===== src/rtl/tdc_sequencer_if.sv =====
// Control, event-counter and readout signals of the TDC measurement sequencer.
// result_min/result_max exist only when TDC_SEQ_MINMAX_EN is defined.
interface tdc_sequencer_if #(
    parameter int unsigned COUNTER_BITS = 8
);
    logic                    start;
    logic                    abort;
    logic                    busy;
    logic                    cnt_clear;
    logic                    cnt_en;
    logic [COUNTER_BITS-1:0] cnt_value;
    logic [COUNTER_BITS-1:0] result;
    logic                    result_valid;
    logic                    result_ready;
`ifdef TDC_SEQ_MINMAX_EN
    logic [COUNTER_BITS-1:0] result_min;
    logic [COUNTER_BITS-1:0] result_max;
`endif

    modport master (
        input  start, abort, cnt_value, result_ready,
`ifdef TDC_SEQ_MINMAX_EN
        output result_min, result_max,
`endif
        output busy, cnt_clear, cnt_en, result, result_valid
    );

    modport slave (
        output start, abort, cnt_value, result_ready,
`ifdef TDC_SEQ_MINMAX_EN
        input  result_min, result_max,
`endif
        input  busy, cnt_clear, cnt_en, result, result_valid
    );
endinterface


===== src/rtl/tdc_sequencer.sv =====
// Runs 2^NUM_MEAS_LOG2 clear/window/settle/accumulate measurements and presents the
// truncated average on a valid/ready handshake. TDC_SEQ_MINMAX_EN adds min/max tracking.
module tdc_sequencer #(
    parameter int unsigned COUNTER_BITS  = 8,
    parameter int unsigned WINDOW_BITS   = 10,
    parameter int unsigned SETTLE_CYCLES = 4,
    parameter int unsigned NUM_MEAS_LOG2 = 2
) (
    input  logic             clk,
    input  logic             rst,
    tdc_sequencer_if.master  bus
);
    localparam int unsigned ACC_W = COUNTER_BITS + NUM_MEAS_LOG2;
    localparam int unsigned IDX_W = (NUM_MEAS_LOG2 > 0) ? NUM_MEAS_LOG2 : 1;
    localparam int unsigned SET_W = $clog2(SETTLE_CYCLES + 1);
    localparam int unsigned TMR_W = (WINDOW_BITS > SET_W) ? WINDOW_BITS : SET_W;

    localparam logic [TMR_W-1:0] WIN_LAST  = TMR_W'((64'd1 << WINDOW_BITS) - 64'd1);
    localparam logic [TMR_W-1:0] SET_LAST  = TMR_W'(SETTLE_CYCLES - 1);
    localparam logic [IDX_W-1:0] MEAS_LAST = IDX_W'((64'd1 << NUM_MEAS_LOG2) - 64'd1);

    typedef enum logic [2:0] {
        S_IDLE, S_CLEAR, S_WINDOW, S_SETTLE, S_ACCUM, S_DONE
    } state_e;

    state_e                  state_q, state_d;
    logic [TMR_W-1:0]        tmr_q, tmr_d;
    logic [IDX_W-1:0]        idx_q, idx_d;
    logic [ACC_W-1:0]        acc_q, acc_d;
    logic [COUNTER_BITS-1:0] result_q, result_d;
    logic                    busy_q, busy_d;
    logic                    clear_q, clear_d;
    logic                    en_q, en_d;
    logic                    valid_q, valid_d;
    logic [COUNTER_BITS-1:0] ev_count;
    logic [ACC_W-1:0]        acc_sum;
`ifdef TDC_SEQ_MINMAX_EN
    logic [COUNTER_BITS-1:0] min_q, min_d, max_q, max_d;
`endif

    always_comb begin
        state_d  = state_q;
        tmr_d    = tmr_q;
        idx_d    = idx_q;
        acc_d    = acc_q;
        result_d = result_q;
`ifdef TDC_SEQ_MINMAX_EN
        min_d    = min_q;
        max_d    = max_q;
`endif
        // The counter runs down from zero, so the event count is its negation.
        ev_count = ~bus.cnt_value + 1'b1;
        acc_sum  = acc_q + ACC_W'(ev_count);

        case (state_q)
            S_IDLE: begin
                if (bus.start && !bus.abort) begin
                    state_d = S_CLEAR;
                    acc_d   = '0;
                    idx_d   = '0;
                end
            end
            S_CLEAR: begin
                state_d = S_WINDOW;
                tmr_d   = '0;
            end
            S_WINDOW: begin
                if (tmr_q == WIN_LAST) begin
                    state_d = S_SETTLE;
                    tmr_d   = '0;
                end else begin
                    tmr_d = tmr_q + 1'b1;
                end
            end
            S_SETTLE: begin
                if (tmr_q == SET_LAST) state_d = S_ACCUM;
                else                   tmr_d   = tmr_q + 1'b1;
            end
            S_ACCUM: begin
                acc_d = acc_sum;
`ifdef TDC_SEQ_MINMAX_EN
                if (idx_q == '0 || ev_count < min_q) min_d = ev_count;
                if (idx_q == '0 || ev_count > max_q) max_d = ev_count;
`endif
                if (idx_q == MEAS_LAST) begin
                    state_d  = S_DONE;
                    result_d = COUNTER_BITS'(acc_sum >> NUM_MEAS_LOG2);
                end else begin
                    state_d = S_CLEAR;
                    idx_d   = idx_q + 1'b1;
                end
            end
            S_DONE: begin
                if (bus.result_ready) state_d = S_IDLE;
            end
            default: state_d = S_IDLE;
        endcase

        // Abort wins over everything above, including a final ACCUM that would publish.
        if (state_q != S_IDLE && bus.abort) begin
            state_d  = S_IDLE;
            acc_d    = '0;
            result_d = result_q;
`ifdef TDC_SEQ_MINMAX_EN
            min_d    = min_q;
            max_d    = max_q;
`endif
        end

        busy_d  = (state_d != S_IDLE);
        clear_d = (state_d == S_CLEAR);
        en_d    = (state_d == S_WINDOW);
        valid_d = (state_d == S_DONE);
    end

    always_ff @(posedge clk) begin
        if (rst) begin
            state_q  <= S_IDLE;
            tmr_q    <= '0;
            idx_q    <= '0;
            acc_q    <= '0;
            result_q <= '0;
            busy_q   <= 1'b0;
            clear_q  <= 1'b0;
            en_q     <= 1'b0;
            valid_q  <= 1'b0;
`ifdef TDC_SEQ_MINMAX_EN
            min_q    <= '0;
            max_q    <= '0;
`endif
        end else begin
            state_q  <= state_d;
            tmr_q    <= tmr_d;
            idx_q    <= idx_d;
            acc_q    <= acc_d;
            result_q <= result_d;
            busy_q   <= busy_d;
            clear_q  <= clear_d;
            en_q     <= en_d;
            valid_q  <= valid_d;
`ifdef TDC_SEQ_MINMAX_EN
            min_q    <= min_d;
            max_q    <= max_d;
`endif
        end
    end

    assign bus.busy         = busy_q;
    assign bus.cnt_clear    = clear_q;
    assign bus.cnt_en       = en_q;
    assign bus.result       = result_q;
    assign bus.result_valid = valid_q;
`ifdef TDC_SEQ_MINMAX_EN
    assign bus.result_min   = min_q;
    assign bus.result_max   = max_q;
`endif
endmodule


===== src/flat_wrapper.sv =====
// flat-port wrapper written by rule: the top's interface ports become plain ports
module tdc_sequencer_flat 
#(
    parameter int unsigned COUNTER_BITS  = 8,
    parameter int unsigned WINDOW_BITS   = 10,
    parameter int unsigned SETTLE_CYCLES = 4,
    parameter int unsigned NUM_MEAS_LOG2 = 2
)
  (clk, rst, bus_start, bus_abort, bus_cnt_value, bus_result_ready, bus_busy, bus_cnt_clear, bus_cnt_en, bus_result, bus_result_valid);
  tdc_sequencer_if #(.COUNTER_BITS(COUNTER_BITS)) bus_i ();
  input  logic clk;
  input  logic rst;
  input wire logic [$bits(bus_i.start)-1:0] bus_start;
  input wire logic [$bits(bus_i.abort)-1:0] bus_abort;
  input wire logic [$bits(bus_i.cnt_value)-1:0] bus_cnt_value;
  input wire logic [$bits(bus_i.result_ready)-1:0] bus_result_ready;
  output wire logic [$bits(bus_i.busy)-1:0] bus_busy;
  output wire logic [$bits(bus_i.cnt_clear)-1:0] bus_cnt_clear;
  output wire logic [$bits(bus_i.cnt_en)-1:0] bus_cnt_en;
  output wire logic [$bits(bus_i.result)-1:0] bus_result;
  output wire logic [$bits(bus_i.result_valid)-1:0] bus_result_valid;
  assign bus_i.start = bus_start;
  assign bus_i.abort = bus_abort;
  assign bus_i.cnt_value = bus_cnt_value;
  assign bus_i.result_ready = bus_result_ready;
  assign bus_busy = bus_i.busy;
  assign bus_cnt_clear = bus_i.cnt_clear;
  assign bus_cnt_en = bus_i.cnt_en;
  assign bus_result = bus_i.result;
  assign bus_result_valid = bus_i.result_valid;
  tdc_sequencer #(.COUNTER_BITS(COUNTER_BITS), .WINDOW_BITS(WINDOW_BITS), .SETTLE_CYCLES(SETTLE_CYCLES), .NUM_MEAS_LOG2(NUM_MEAS_LOG2)) u_core (.clk(clk), .rst(rst), .bus(bus_i));
endmodule

===== config.mk =====
export PLATFORM = ihp-sg13g2
export DESIGN_NAME = tdc_sequencer_flat
export DESIGN_NICKNAME = d
export VERILOG_FILES = /design/src/rtl/tdc_sequencer_if.sv /design/src/rtl/tdc_sequencer.sv /design/src/flat_wrapper.sv
export SDC_FILE = /design/constraint.sdc
export NUM_CORES = 1
export LEC_CHECK = 0
export ABC_AREA = 1
export BUFFER_PORTS_ARGS = -buffer_cell sg13g2_buf_2
export CAP_MARGIN = 20
export CORE_MARGIN = 22
export CORE_UTILIZATION = 60
export CTS_BUF_LIST = sg13g2_buf_4
export DETAILED_ROUTE_END_ITERATION = 12
export PLACE_DENSITY_LB_ADDON = 0.15
export SLEW_MARGIN = 20
export SYNTH_ARGS = -nofsm -noshare
export SYNTH_HDL_FRONTEND = slang
export SYNTH_SLANG_ARGS = --single-unit

===== constraint.sdc =====
create_clock -name clk -period 2 [get_ports clk]
set_clock_uncertainty 0.1 [all_clocks]
set_input_delay 0.3 -clock clk [delete_from_list [all_inputs] [get_ports clk]]
set_output_delay 0.3 -clock clk [all_outputs]
set_load 0.005 [all_outputs]

==> results of run 1 <==
cell usage after synthesis, types with 4 or more instances:
master | count | area [sq um]
nor2_2 | 5 | 54.43
nand2_1 | 33 | 239.5
nor3_1 | 8 | 72.58
inv_1 | 32 | 174.2
a21oi_1 | 30 | 272.2
dfrbpq_1 | 37 | 1813
nor2b_1 | 6 | 54.43
xor2_1 | 8 | 116.1
nand2_2 | 14 | 152.4
a22oi_1 | 4 | 43.39
o21ai_1 | 15 | 136.1
buf_1 | 5 | 36.29
nand3_1 | 5 | 45.36
nor2_1 | 20 | 145.2
xnor2_1 | 10 | 145.2
layout by cell type (no fill, tap or decap):
cell      count
nand2b_1      3
or2_2         1
nand2_2      14
nor2_2        5
xor2_1        8
tiehi        37
nor3_1        8
a21oi_2       1
a22oi_1       4
inv_1        35
nor3_2        2
and3_1        2
nor2b_1       6
nand2b_2      1
nand3_1       5
buf_2        24
nor4_1        3
a221oi_1      2
a21oi_1      30
buf_4         9
xnor2_1      10
inv_2         2
o21ai_1      15
dfrbpq_1     37
buf_1        10
nand4_1       2
nor2_1       20
nand2_1      33
logic make-up (layout without fill, tap and decap cells):
kind of cell | count (synthesis) | in the layout | synth area share
flip-flops | 37 | 37 | 0.4847
AND/OR/NAND/NOR | 105 | 105 | 0.2484
AO/OA/AOI/OAI | 52 | 52 | 0.1324
other | 1 | 37 | 0.001941
buffers and inverters | 40 | 80 | 0.06259
XOR/XNOR | 18 | 18 | 0.06987
where the power goes:
part	internal [uW]	switching (uW)	total, uW
logic	31.8	60.7	92.5
registers	1010	2.07	1010
clock network	169	161	330
total	1210	224	1430
layer usage:
metal   track usage  up-vias  share of wire
Metal2       0.1418      688           0.54
Metal4            0        0         0.0072
Metal1            -      962              -
Metal5            0        -              0
Metal3      0.09131       10           0.46
registers in the layout, indices dropped and copies added (netlist names):
name / count
u_core.acc_q: 10
u_core.bus.busy: 1
u_core.bus.cnt_clear: 1
u_core.bus.cnt_en: 1
u_core.bus.result: 8
u_core.bus.result_valid: 1
u_core.idx_q: 2
u_core.state_q: 3
u_core.tmr_q: 10
stage by stage:
step                total power (uW)  setup WS (ns)  instances  instance area, sq um    util
floorplan                       1084         0.3372        289                  4001       -
global placement                1113         0.2065        317                  4246  0.7134
detailed placement              1114         0.1591        317                  4246  0.7134
CTS                             1444         0.3252        329                  4393  0.7381
global route                    1487        0.04875        329                  4393  0.7381
finish                          1434         0.3080        329                  4393  0.7381
layout make-up:
cell class,instances,share of cell area
clock buffer,9,0.02974
inverter,34,0.04296
tie,37,0.06113
clock inverter,3,0.003717
sequential,37,0.4126
timing repair buffer,34,0.06609
multi-input combinational,175,0.3837
worst max-delay path, delay by kind of cell, from the launching register on:
| family | cells | cell delay, ns |
|---|---|---|
| buffers and inverters | 5 | 0.26 |
| DFF | 1 | 0.21 |
| and+or+nand+nor | 13 | 0.99 |
worst max path at each step:
stage | startpoint | to | slack, ns | cells past startpoint
after floorplan | bus_cnt_value[1] | u_core.acc_q[8]$_SDFFE_PP0P_ | 0.34 | 16
after global placement | bus_cnt_value[0] | u_core.acc_q[8]$_SDFFE_PP0P_ | 0.21 | 16
after detailed placement | bus_cnt_value[0] | u_core.acc_q[8]$_SDFFE_PP0P_ | 0.16 | 16
after CTS | u_core.tmr_q[0]$_SDFFE_PP0P_ | u_core.bus.cnt_clear$_SDFF_PP0_ | 0.33 | 18
final | u_core.tmr_q[0]$_SDFFE_PP0P_ | u_core.bus.cnt_clear$_SDFF_PP0_ | 0.31 | 18
after global routing | u_core.tmr_q[0]$_SDFFE_PP0P_ | u_core.bus.cnt_clear$_SDFF_PP0_ | 0.05 | 18
==> metrics.cfg, run 1 <==
[run_status]
outcome = completed

[power]
max-vdd-ir-drop_uv = 3217
p_leak_uw = 0.1144
p_per_area_mw_per_mm2 = 326.4

[routing]
wl_um = 5703
wl_metal4_um = 41
drc = 0
postRouteAntennaNets = 0
wl_metal2_um = 3055
drt_iter0_markers = 51
firstDrtPassIters = 4
routedWlPerCell_um = 17.33
routed_via_density = 5.046
num_vias = 1660
route.metal3.wl_um = 2606

[cells_and_area]
nets = 341
diodes = 0
fill_cells = 294
area_delta_synth_final_pct = 17.47
multi_input_area_sq_mm = 0.001686
seqCellArea_sq_mm = 0.001813
drive_gt1_frac = 0.1793

[worst_setup_path]
rr_startpoint = u_core.tmr_q[0]$_SDFFE_PP0P_
r2r_cells = 18
start_kind = flop
reg2reg_slack_ns = 0.31
end_kind = flop
path_cells = nand2_2 > inv_2 > nand2_1 > inv_2 > nand2_2 > nor2_1 > inv_1 > nor2_1 > inv_1 > nor2_2 > nand2_2 > nor2_2 > nand4_1 > nand4_1 > nand2_1 > inv_1 > nand2_1 > nor2_1
cpPeakStageDelay_ns = 0.21
cp_max_fo = 4
worst_ep_required_time_ns = 1.99
r2r_end = u_core.bus.cnt_clear$_SDFF_PP0_
path_class = reg -> reg
cp_slowest_cell = dfrbpq_1
cp.arrival_ns = 1.68

[global_routing]
grt_pass1_vias = 1782
grt_pass1_wl_um = 9820
grt_antenna_before_repair = 0
grt.overflow.total = 0
track_usage = 0.05672
grt_max_degree = 9

[clocking]
cts-root-buf = buf_4
cts_sinks = 37
cts_tree = built
cts_resized = 0
clkTransAtPathRegs_ns = 0.04
cts_buffers = 9
post-cts-setup-buffers = 0
cts_hold_buf = 0
cts.path.max_buffers = 2
clk_latency_ns = 0.22
htree_num_levels = 3

[synth]
synth_top_flop_cell = dfrbpq_1
ys_seq_area_frac = 0.4847
mappedNetlistArea_sq_mm = 0.003739
synthCells = 253
synth_area_per_cell_sq_um = 14.78
synth-seq-cells = 37
ys_warn_count = 1
synth_cell_type_count = 27

[sta]
final_hold_viol_count = 0
slew_headroom = 0.9098
fmax_mhz = 591.0
timing.setup.tns_ns = 0
rsz0062_at_grt = no
slew_viol_final = 0
setup_viol = 0
finalCriticalPeriod_ns = 1.692
holdWs_ns = 0.1687
worst_slew_pin_slew_ns = 0.2262
fanout_violations = 0
period_share = 0.8460

[placement]
gp_congestion = 0.5038
port_buffers = 24
dpl.hpwl_um = 4574

[floorplan]
ios = 25
dieArea_sq_mm = 0.01512
start_util = 0.6284
rows = 20
die_w_um = 122.9
core_sq_mm = 0.005951
nWellTaps = 0
die_y_um = 122.9

[hold_path]
hold_depth = 2
min_from = rst
hp-class = in -> reg
hold_end = u_core.tmr_q[5]$_SDFFE_PP0P_

[run]
maxCapViolCount = 0

Power figures use the tool's default switching activity.
==> inputs of run 2 (changes only) <==
--- a/config.mk
+++ b/config.mk
@@ -5,11 +5,11 @@
 export SDC_FILE = /design/constraint.sdc
 export NUM_CORES = 1
 export LEC_CHECK = 0
-export ABC_AREA = 1
+export ABC_AREA = 0
 export BUFFER_PORTS_ARGS = -buffer_cell sg13g2_buf_2
 export CAP_MARGIN = 20
 export CORE_MARGIN = 22
-export CORE_UTILIZATION = 60
+export CORE_UTILIZATION = 61
 export CTS_BUF_LIST = sg13g2_buf_4
 export DETAILED_ROUTE_END_ITERATION = 12
 export PLACE_DENSITY_LB_ADDON = 0.15
==> constraint.sdc (replaced) <==
create_clock -name clk -period 1.6 [get_ports clk]
set_clock_uncertainty 0.1 [all_clocks]
set_input_delay 0.24 -clock clk [delete_from_list [all_inputs] [get_ports clk]]
set_output_delay 0.24 -clock clk [all_outputs]
set_load 0.005 [all_outputs]
==> run 2 against run 1 <==
  * The run now ends with setup timing unresolved
  * Via count rose by 67%
  * Critical path depth fell by 8
  * Core utilization rose by 6.2 points
  * First-iteration DRC count rose to 3.8 times the previous value
  * Total power rose by 36%
  * Critical path type unchanged
  * Largest power group unchanged
==> metrics.cfg, run 2 <==
[run_status]
outcome = complete, but fails checks  ; was completed
violations = setup timing

[synth]
synthTopCellsByArea = dfrbpq_1 40%, a21oi_1 7.0%, nor2_1 6.7%  ; was dfrbpq_1 48%, a21oi_1 7.3%, nand2_1 6.4%
ys_warn_count = 1  ; unchanged
synth_cell_type_count = 29  ; was 27
yosys.area.top_type = dfrbpq_1  ; unchanged
yosys.area.top_type_share = 0.3972  ; was 0.4847
synth_area_per_cell_sq_um = 13.79  ; was 14.78 sq um
ys_seq_area_frac = 0.3972  ; was 0.4847
synthCells = 331  ; was 253
synth_commonest_cells = 42 x nor2_1, 37 x dfrbpq_1, 35 x a21oi_1, 27 x o21ai_1, 21 x inv_1  ; was 37 x dfrbpq_1, 33 x nand2_1, 32 x inv_1, 30 x a21oi_1, 20 x nor2_1
synth_top_flop_cell = dfrbpq_1  ; unchanged
synth.most_common_cell = nor2_1  ; was dfrbpq_1
mappedNetlistArea_sq_mm = 0.004563  ; was 0.003739 sq mm
synth-seq-cells = 37  ; unchanged

[worst_setup_path]
start_kind = flop  ; unchanged
worst_ep_required_time_ns = 1.60  ; was 1.99 ns
cp_max_fo = 4  ; unchanged
path_class = reg -> reg  ; unchanged
cp.arrival_ns = 1.72  ; was 1.68 ns
end_kind = flop  ; unchanged

[sta]
slew_viol_final = 0  ; unchanged
holdWs_ns = 0.1731  ; was 0.1687 ns
fin_ws_ns = -0.1169  ; was 0.3080 ns
worst_slew_pin_slew_ns = 0.3342  ; was 0.2262 ns
finalCriticalPeriod_ns = 1.717  ; was 1.692 ns
fanout_violations = 0  ; unchanged
final_hold_viol_count = 0  ; unchanged
fmax_mhz = 582.5  ; was 591.0 MHz
slew_headroom = 0.8667  ; was 0.9098
rsz0062_at_grt = yes  ; was no
period_share = 1.073  ; was 0.8460
setup_viol = 7  ; was 0

[global_routing]
grt_pass1_vias = 2600  ; was 1,782
grt_max_degree = 9  ; unchanged
grt_pass1_wl_um = 15060  ; was 9820 um
track_usage = 0.07427  ; was 0.05672
grt.overflow.total = 0  ; unchanged
grt_antenna_before_repair = 0  ; unchanged

[routing]
wl_um = 9332  ; was 5703 um
routed_via_density = 5.864  ; was 5.046
drt_iter0_markers = 194  ; was 51
num_vias = 2768  ; was 1,660
firstDrtPassIters = 4  ; unchanged
drc = 0  ; unchanged
routedWlPerCell_um = 19.77  ; was 17.33 um
postRouteAntennaNets = 0  ; unchanged

[cells_and_area]
layout_commonest_cell = buf_1
diodes = 0  ; unchanged
most-common-layout-cells = 73 x buf_1, 42 x nor2_1, 37 x tiehi, 35 x a21oi_1, 33 x dfrbpq_1  ; was 37 x dfrbpq_1, 37 x tiehi, 35 x inv_1, 33 x nand2_1, 30 x a21oi_1
fill_cells = 324  ; was 294
fin_util = 0.7997  ; was 0.7381
area_delta_synth_final_pct = 25.92  ; was 17.47%
nets = 484  ; was 341
drive_gt1_frac = 0.1144  ; was 0.1793

[floorplan]
core_sq_mm = 0.007185  ; was 0.005951 sq mm
die_y_um = 130.5  ; was 122.9 um
ios = 25  ; unchanged
start_util = 0.6351  ; was 0.6284
nWellTaps = 0  ; unchanged
dieArea_sq_mm = 0.01703  ; was 0.01512 sq mm
rows = 22  ; was 20
die_w_um = 130.5  ; was 122.9 um

[power]
p_per_area_mw_per_mm2 = 339.7  ; was 326.4 mW/mm^2
max-vdd-ir-drop_uv = 2654  ; was 3217 uV
seq_power_share = 0.658  ; was 0.705
swShare = 0.1889  ; was 0.1563
comb_power_share = 0.126  ; was 0.065
clkPwrFrac = 0.216  ; was 0.231
p_switching_uw = 368.8  ; was 224.0 uW
intPower_uw = 1583  ; was 1209 uW
p_leak_uw = 0.1176  ; was 0.1144 uW

[clocking]
htree_num_levels = 3  ; unchanged
cts_buffers = 9  ; unchanged
clkTransAtPathRegs_ns = 0.04  ; about the same
cts.path.max_buffers = 2  ; unchanged
clk_latency_ns = 0.23  ; was 0.22 ns
cts_sinks = 37  ; unchanged
cts-root-buf = buf_4  ; unchanged
cts_tree = built  ; unchanged

[placement]
gp_congestion = 0.4879  ; was 0.5038
dpl.hpwl_um = 7025  ; was 4574 um
port_buffers = 24  ; unchanged

[run]
maxCapViolCount = 0  ; unchanged

[hold_path]
hp-class = in -> reg  ; unchanged

run 2: changes by cell type after synthesis, sizes merged, moves of 8 or more:
cell,previous run,this run
nor2,25,43
a221oi,2,10
nand2,47,20
a21o,0,8
and2,0,11
o21ai,15,27
inv,34,21
nand4,2,14
run 2: area by class of cell:
type / instances / area [sq um] / area share
inverter: 21 / 114.3 / 0.01989
multi-input combinational: 259 / 2556 / 0.4449
clock buffer: 9 / 130.6 / 0.02273
clock inverter: 3 / 16.33 / 0.002842
tie: 37 / 268.5 / 0.04673
sequential: 37 / 1820 / 0.3167
timing repair buffer: 106 / 840.1 / 0.1462
run 2: worst max-delay path: stages, from the launching register on:
cell	delay, ns
dfrbpq_2	0.20
nand2b_1	0.08
buf_1	0.08
a221oi_1	0.20
a221oi_1	0.20
buf_2	0.14
nor4_1	0.16
or4_1	0.16
nor2_2	0.05
or4_1	0.20
nand3_1	0.04
run 2: timing repair:
item,4_1_cts,5_1_grt
hold buffers,0,0
pin swaps,3,37
setup buffers,3,17
resized for setup,1,10
hold endpoints to repair,0,0
setup endpoints to repair,1,22
run 2: per-stage QoR:
stage	cell area, sq um	cells	total power, uW	TNS [ns]	setup WS (ns)
final	5746	472	1952	-0.3632	-0.1169
after global routing	5746	472	2025	-1.804	-0.2839
after CTS	5597	457	1942	0	0.01475
after detailed placement	5421	442	1521	-0.6910	-0.1577
after global placement	5421	442	1516	-0.3071	-0.08034
after floorplan	4824	367	1441	0	0.007843
run 2: power by group through the flow:
stage	sequential, uW	combinational [uW]	clock, uW
floorplan	1300	145	0
global placement	1300	216	0
detailed placement	1300	222	0
CTS	1280	225	432
global route	1290	271	468
finish	1290	246	421
run 2: routing by layer:
layer / track usage / up-vias / routed length (um)
Metal5: 0 / - / 0
Metal4: 0.0002709 / 0 / 519
Metal3: 0.1134 / 102 / 3909
Metal2: 0.1934 / 1213 / 4903
Metal1: - / 1453 / -
run 2: cells by family (layout without fill, tap and decap cells):
logic type	Yosys count	count (layout)	share of synthesized area
AND/OR/NAND/NOR	159	159	0.3193
AO/OA/AOI/OAI	87	87	0.1940
flip-flops	37	37	0.3972
buffers and inverters	34	139	0.04652
XOR/XNOR	13	13	0.04135
other	1	37	0.001591
run 2: final timing paths:
| path | startpoint | to | slack, ns | cells past startpoint |
|---|---|---|---|---|
| hold reg to reg | u_core.bus.result[0]$_SDFFE_PP0P_ | u_core.bus.result[0]$_SDFFE_PP0P_ | 0.21 | 2 |
| hold / removal | rst | u_core.bus.result[4]$_SDFFE_PP0P_ | 0.17 | 3 |
| setup / recovery | u_core.acc_q[1]$_SDFFE_PP0P_ | u_core.bus.result[5]$_SDFFE_PP0P_ | -0.12 | 10 |
| setup reg to reg | u_core.acc_q[1]$_SDFFE_PP0P_ | u_core.bus.result[5]$_SDFFE_PP0P_ | -0.12 | 10 |
==> inputs of run 3 (changes only) <==
--- a/config.mk
+++ b/config.mk
@@ -6,7 +6,7 @@
 export NUM_CORES = 1
 export LEC_CHECK = 0
 export ABC_AREA = 0
-export BUFFER_PORTS_ARGS = -buffer_cell sg13g2_buf_2
+export BUFFER_PORTS_ARGS = -buffer_cell sg13g2_buf_4
 export CAP_MARGIN = 20
 export CORE_MARGIN = 22
 export CORE_UTILIZATION = 61
==> constraint.sdc (replaced) <==
create_clock -name clk -period 1.95 [get_ports clk]
set_clock_uncertainty 0.1 [all_clocks]
set_input_delay 0.2925 -clock clk [delete_from_list [all_inputs] [get_ports clk]]
set_output_delay 0.2925 -clock clk [all_outputs]
set_load 0.005 [all_outputs]
==> run 3 against run 2 <==
  * The run now ends clean
  * First-iteration DRC count decreased by 11%
  * Sequential cell count unchanged
  * Critical path type unchanged
  * Total power decreased by 19%
  * Core utilization decreased by 5.5 points
  * Die area unchanged
  * Critical endpoint is now u_core.bus.result[4]$_SDFFE_PP0P_
==> metrics.cfg, run 3 (synthesis results as in run 2) <==
[cells_and_area]
most-common-layout-cells = 42 x nor2_1, 37 x dfrbpq_1, 37 x tiehi, 35 x a21oi_1, 33 x buf_4  ; was 73 x buf_1, 42 x nor2_1, 37 x tiehi, 35 x a21oi_1, 33 x dfrbpq_1
drive_gt1_frac = 0.09314  ; was 0.1144
area_delta_synth_final_pct = 17.34  ; was 25.92%
layout_commonest_cell = nor2_1  ; was buf_1
diodes = 0  ; unchanged
nets = 420  ; was 484
fill_cells = 341  ; was 324
design_area_sq_mm = 0.005354  ; was 0.005746 sq mm

[sta]
slew_headroom = 0.8216  ; was 0.8667
fmax_mhz = 591.0  ; was 582.5 MHz
slew_viol_final = 0  ; unchanged
final_hold_viol_count = 0  ; unchanged
timing.setup.tns_ns = 0  ; was -0.3632 ns
fanout_violations = 0  ; unchanged
worst_slew_pin_slew_ns = 0.4473  ; was 0.3342 ns
holdWs_ns = 0.1159  ; was 0.1731 ns
setup_viol = 0  ; was 7
finalCriticalPeriod_ns = 1.692  ; was 1.717 ns
period_share = 0.8677  ; was 1.073
rsz0062_at_grt = no  ; was yes

[placement]
dpl.hpwl_um = 6580  ; was 7025 um
port_buffers = 24  ; unchanged
gp_congestion = 0.4922  ; was 0.4879
placed_area_sq_mm = 0.005207  ; was 0.005421 sq mm

[global_routing]
track_usage = 0.07023  ; was 0.07427
grt_pass1_vias = 2377  ; was 2,600
grt_max_degree = 9  ; unchanged
grt_antenna_before_repair = 0  ; unchanged
grt_pass1_wl_um = 14160  ; was 15,060 um
grt.overflow.total = 0  ; unchanged

[worst_setup_path]
endpoint = u_core.bus.result[4]$_SDFFE_PP0P_  ; was u_core.bus.result[5]$_SDFFE_PP0P_
path_buf_inv = 0  ; was 2
cp_max_fo = 6  ; was 4
r2r_end = u_core.bus.result[4]$_SDFFE_PP0P_  ; was u_core.bus.result[5]$_SDFFE_PP0P_
crit_path_start = u_core.acc_q[0]$_SDFFE_PP0P_  ; was u_core.acc_q[1]$_SDFFE_PP0P_
start_kind = flop  ; unchanged
rr_startpoint = u_core.acc_q[0]$_SDFFE_PP0P_  ; was u_core.acc_q[1]$_SDFFE_PP0P_
cp_num_cells = 8  ; was 10
critPathTopFamily = compound AO/OA/AOI/OAI gates  ; was simple AND/OR/NAND/NOR gates
path_cells = nor2b_2 > a221oi_1 > a221oi_1 > or2_1 > and3_1 > xnor2_1 > xnor2_1 > a21o_1  ; was nand2b_1 > buf_1 > a221oi_1 > a221oi_1 > buf_2 > nor4_1 > or4_1 > nor2_2 > or4_1 > nand3_1
cp_slowest_cell = a221oi_1  ; was dfrbpq_2
end_kind = flop  ; unchanged
cp.arrival_ns = 1.70  ; was 1.72 ns
reg2reg_slack_ns = 0.26  ; was -0.12 ns
worst_ep_required_time_ns = 1.96  ; was 1.60 ns
cpPeakStageDelay_ns = 0.37  ; was 0.20 ns
r2r_cells = 8  ; was 10
path_class = reg -> reg  ; unchanged

[clocking]
cts.path.max_buffers = 2  ; unchanged
post-cts-setup-buffers = 0  ; was 3
cts_sinks = 37  ; unchanged
clk_latency_ns = 0.23  ; about the same
htree_num_levels = 3  ; unchanged
cts_tree = built  ; unchanged
cts_resized = 0  ; was 1
clkTransAtPathRegs_ns = 0.05  ; was 0.04 ns
cts_hold_buf = 0  ; unchanged
cts-root-buf = buf_4  ; unchanged
cts_buffers = 9  ; unchanged

[routing]
routedWlPerCell_um = 20.32  ; was 19.77 um
drt_iter0_markers = 172  ; was 194
postRouteAntennaNets = 0  ; unchanged
wl_metal2_um = 4414  ; was 4903 um
wl_um = 8292  ; was 9332 um
num_vias = 2465  ; was 2,768
drc = 0  ; unchanged
routed_via_density = 6.042  ; was 5.864
wl_metal4_um = 324  ; was 519 um
route.metal3.wl_um = 3553  ; was 3909 um
firstDrtPassIters = 4  ; unchanged

[floorplan]
nWellTaps = 0  ; unchanged
die_y_um = 130.5  ; unchanged
dieArea_sq_mm = 0.01703  ; unchanged
start_util = 0.6351  ; unchanged
ios = 25  ; unchanged
rows = 22  ; unchanged
core_sq_mm = 0.007185  ; unchanged
die_w_um = 130.5  ; unchanged

[power]
max-vdd-ir-drop_uv = 3635  ; was 2654 uV
p_leak_uw = 0.1387  ; was 0.1176 uW
p_per_area_mw_per_mm2 = 294.3  ; was 339.7 mW/mm^2

[run]
maxCapViolCount = 0  ; unchanged

[run_status]
outcome = completed  ; was complete, but fails checks

[hold_path]
hp-class = in -> reg  ; unchanged

[run 3: changes by cell type in the layout (fill, tap and decap cells not counted), sizes merged]
cell,previous run,this run
buf,115,51
[run 3: worst min-delay path by stage]
stage	startpoint	end	cells after the start
final	rst	u_core.bus.result[6]$_SDFFE_PP0P_	2
after global routing	rst	u_core.bus.result[6]$_SDFFE_PP0P_	2
after CTS	rst	u_core.bus.result[6]$_SDFFE_PP0P_	2
after detailed placement	u_core.bus.result[0]$_SDFFE_PP0P_	u_core.bus.result[0]$_SDFFE_PP0P_	2
after global placement	u_core.bus.result[0]$_SDFFE_PP0P_	u_core.bus.result[0]$_SDFFE_PP0P_	2
after floorplan	u_core.bus.result[0]$_SDFFE_PP0P_	u_core.bus.result[0]$_SDFFE_PP0P_	2
[run 3: routing by layer]
layer | share of wire | global-route usage
Metal4 | 0.039 | 0.001626
Metal3 | 0.43 | 0.1030
Metal5 | 0 | 0
Metal2 | 0.53 | 0.1872
[run 3: layout make-up]
class | instances | area [sq um] | share of cell area
Clock buffer | 9 | 130.6 | 0.02440
Clock inverter | 3 | 16.33 | 0.003050
Inverter | 21 | 114.3 | 0.02135
Multi-Input combinational cell | 259 | 2531 | 0.4727
Sequential cell | 37 | 1813 | 0.3385
Tie cell | 37 | 268.5 | 0.05015
Timing Repair Buffer | 42 | 480.8 | 0.08980
[run 3: power breakdown]
| group | switching [uW] | total (uW) | internal [uW] |
|---|---|---|---|
| registers | 10.9 | 1050 | 1040 |
| clock network | 176 | 350 | 174 |
| logic | 103 | 171 | 67.3 |
| total | 291 | 1580 | 1280 |
[run 3: metrics by stage]
stage | util | instances | total power (uW) | setup slack, ns
finish | 0.7452 | 408 | 1576 | 0.2580
global route | 0.7452 | 408 | 1631 | 0.1140
CTS | 0.7452 | 408 | 1580 | 0.2506
detailed placement | 0.7247 | 396 | 1236 | 0.03589
global placement | 0.7247 | 396 | 1230 | 0.1366
floorplan | - | 367 | 1182 | 0.3053
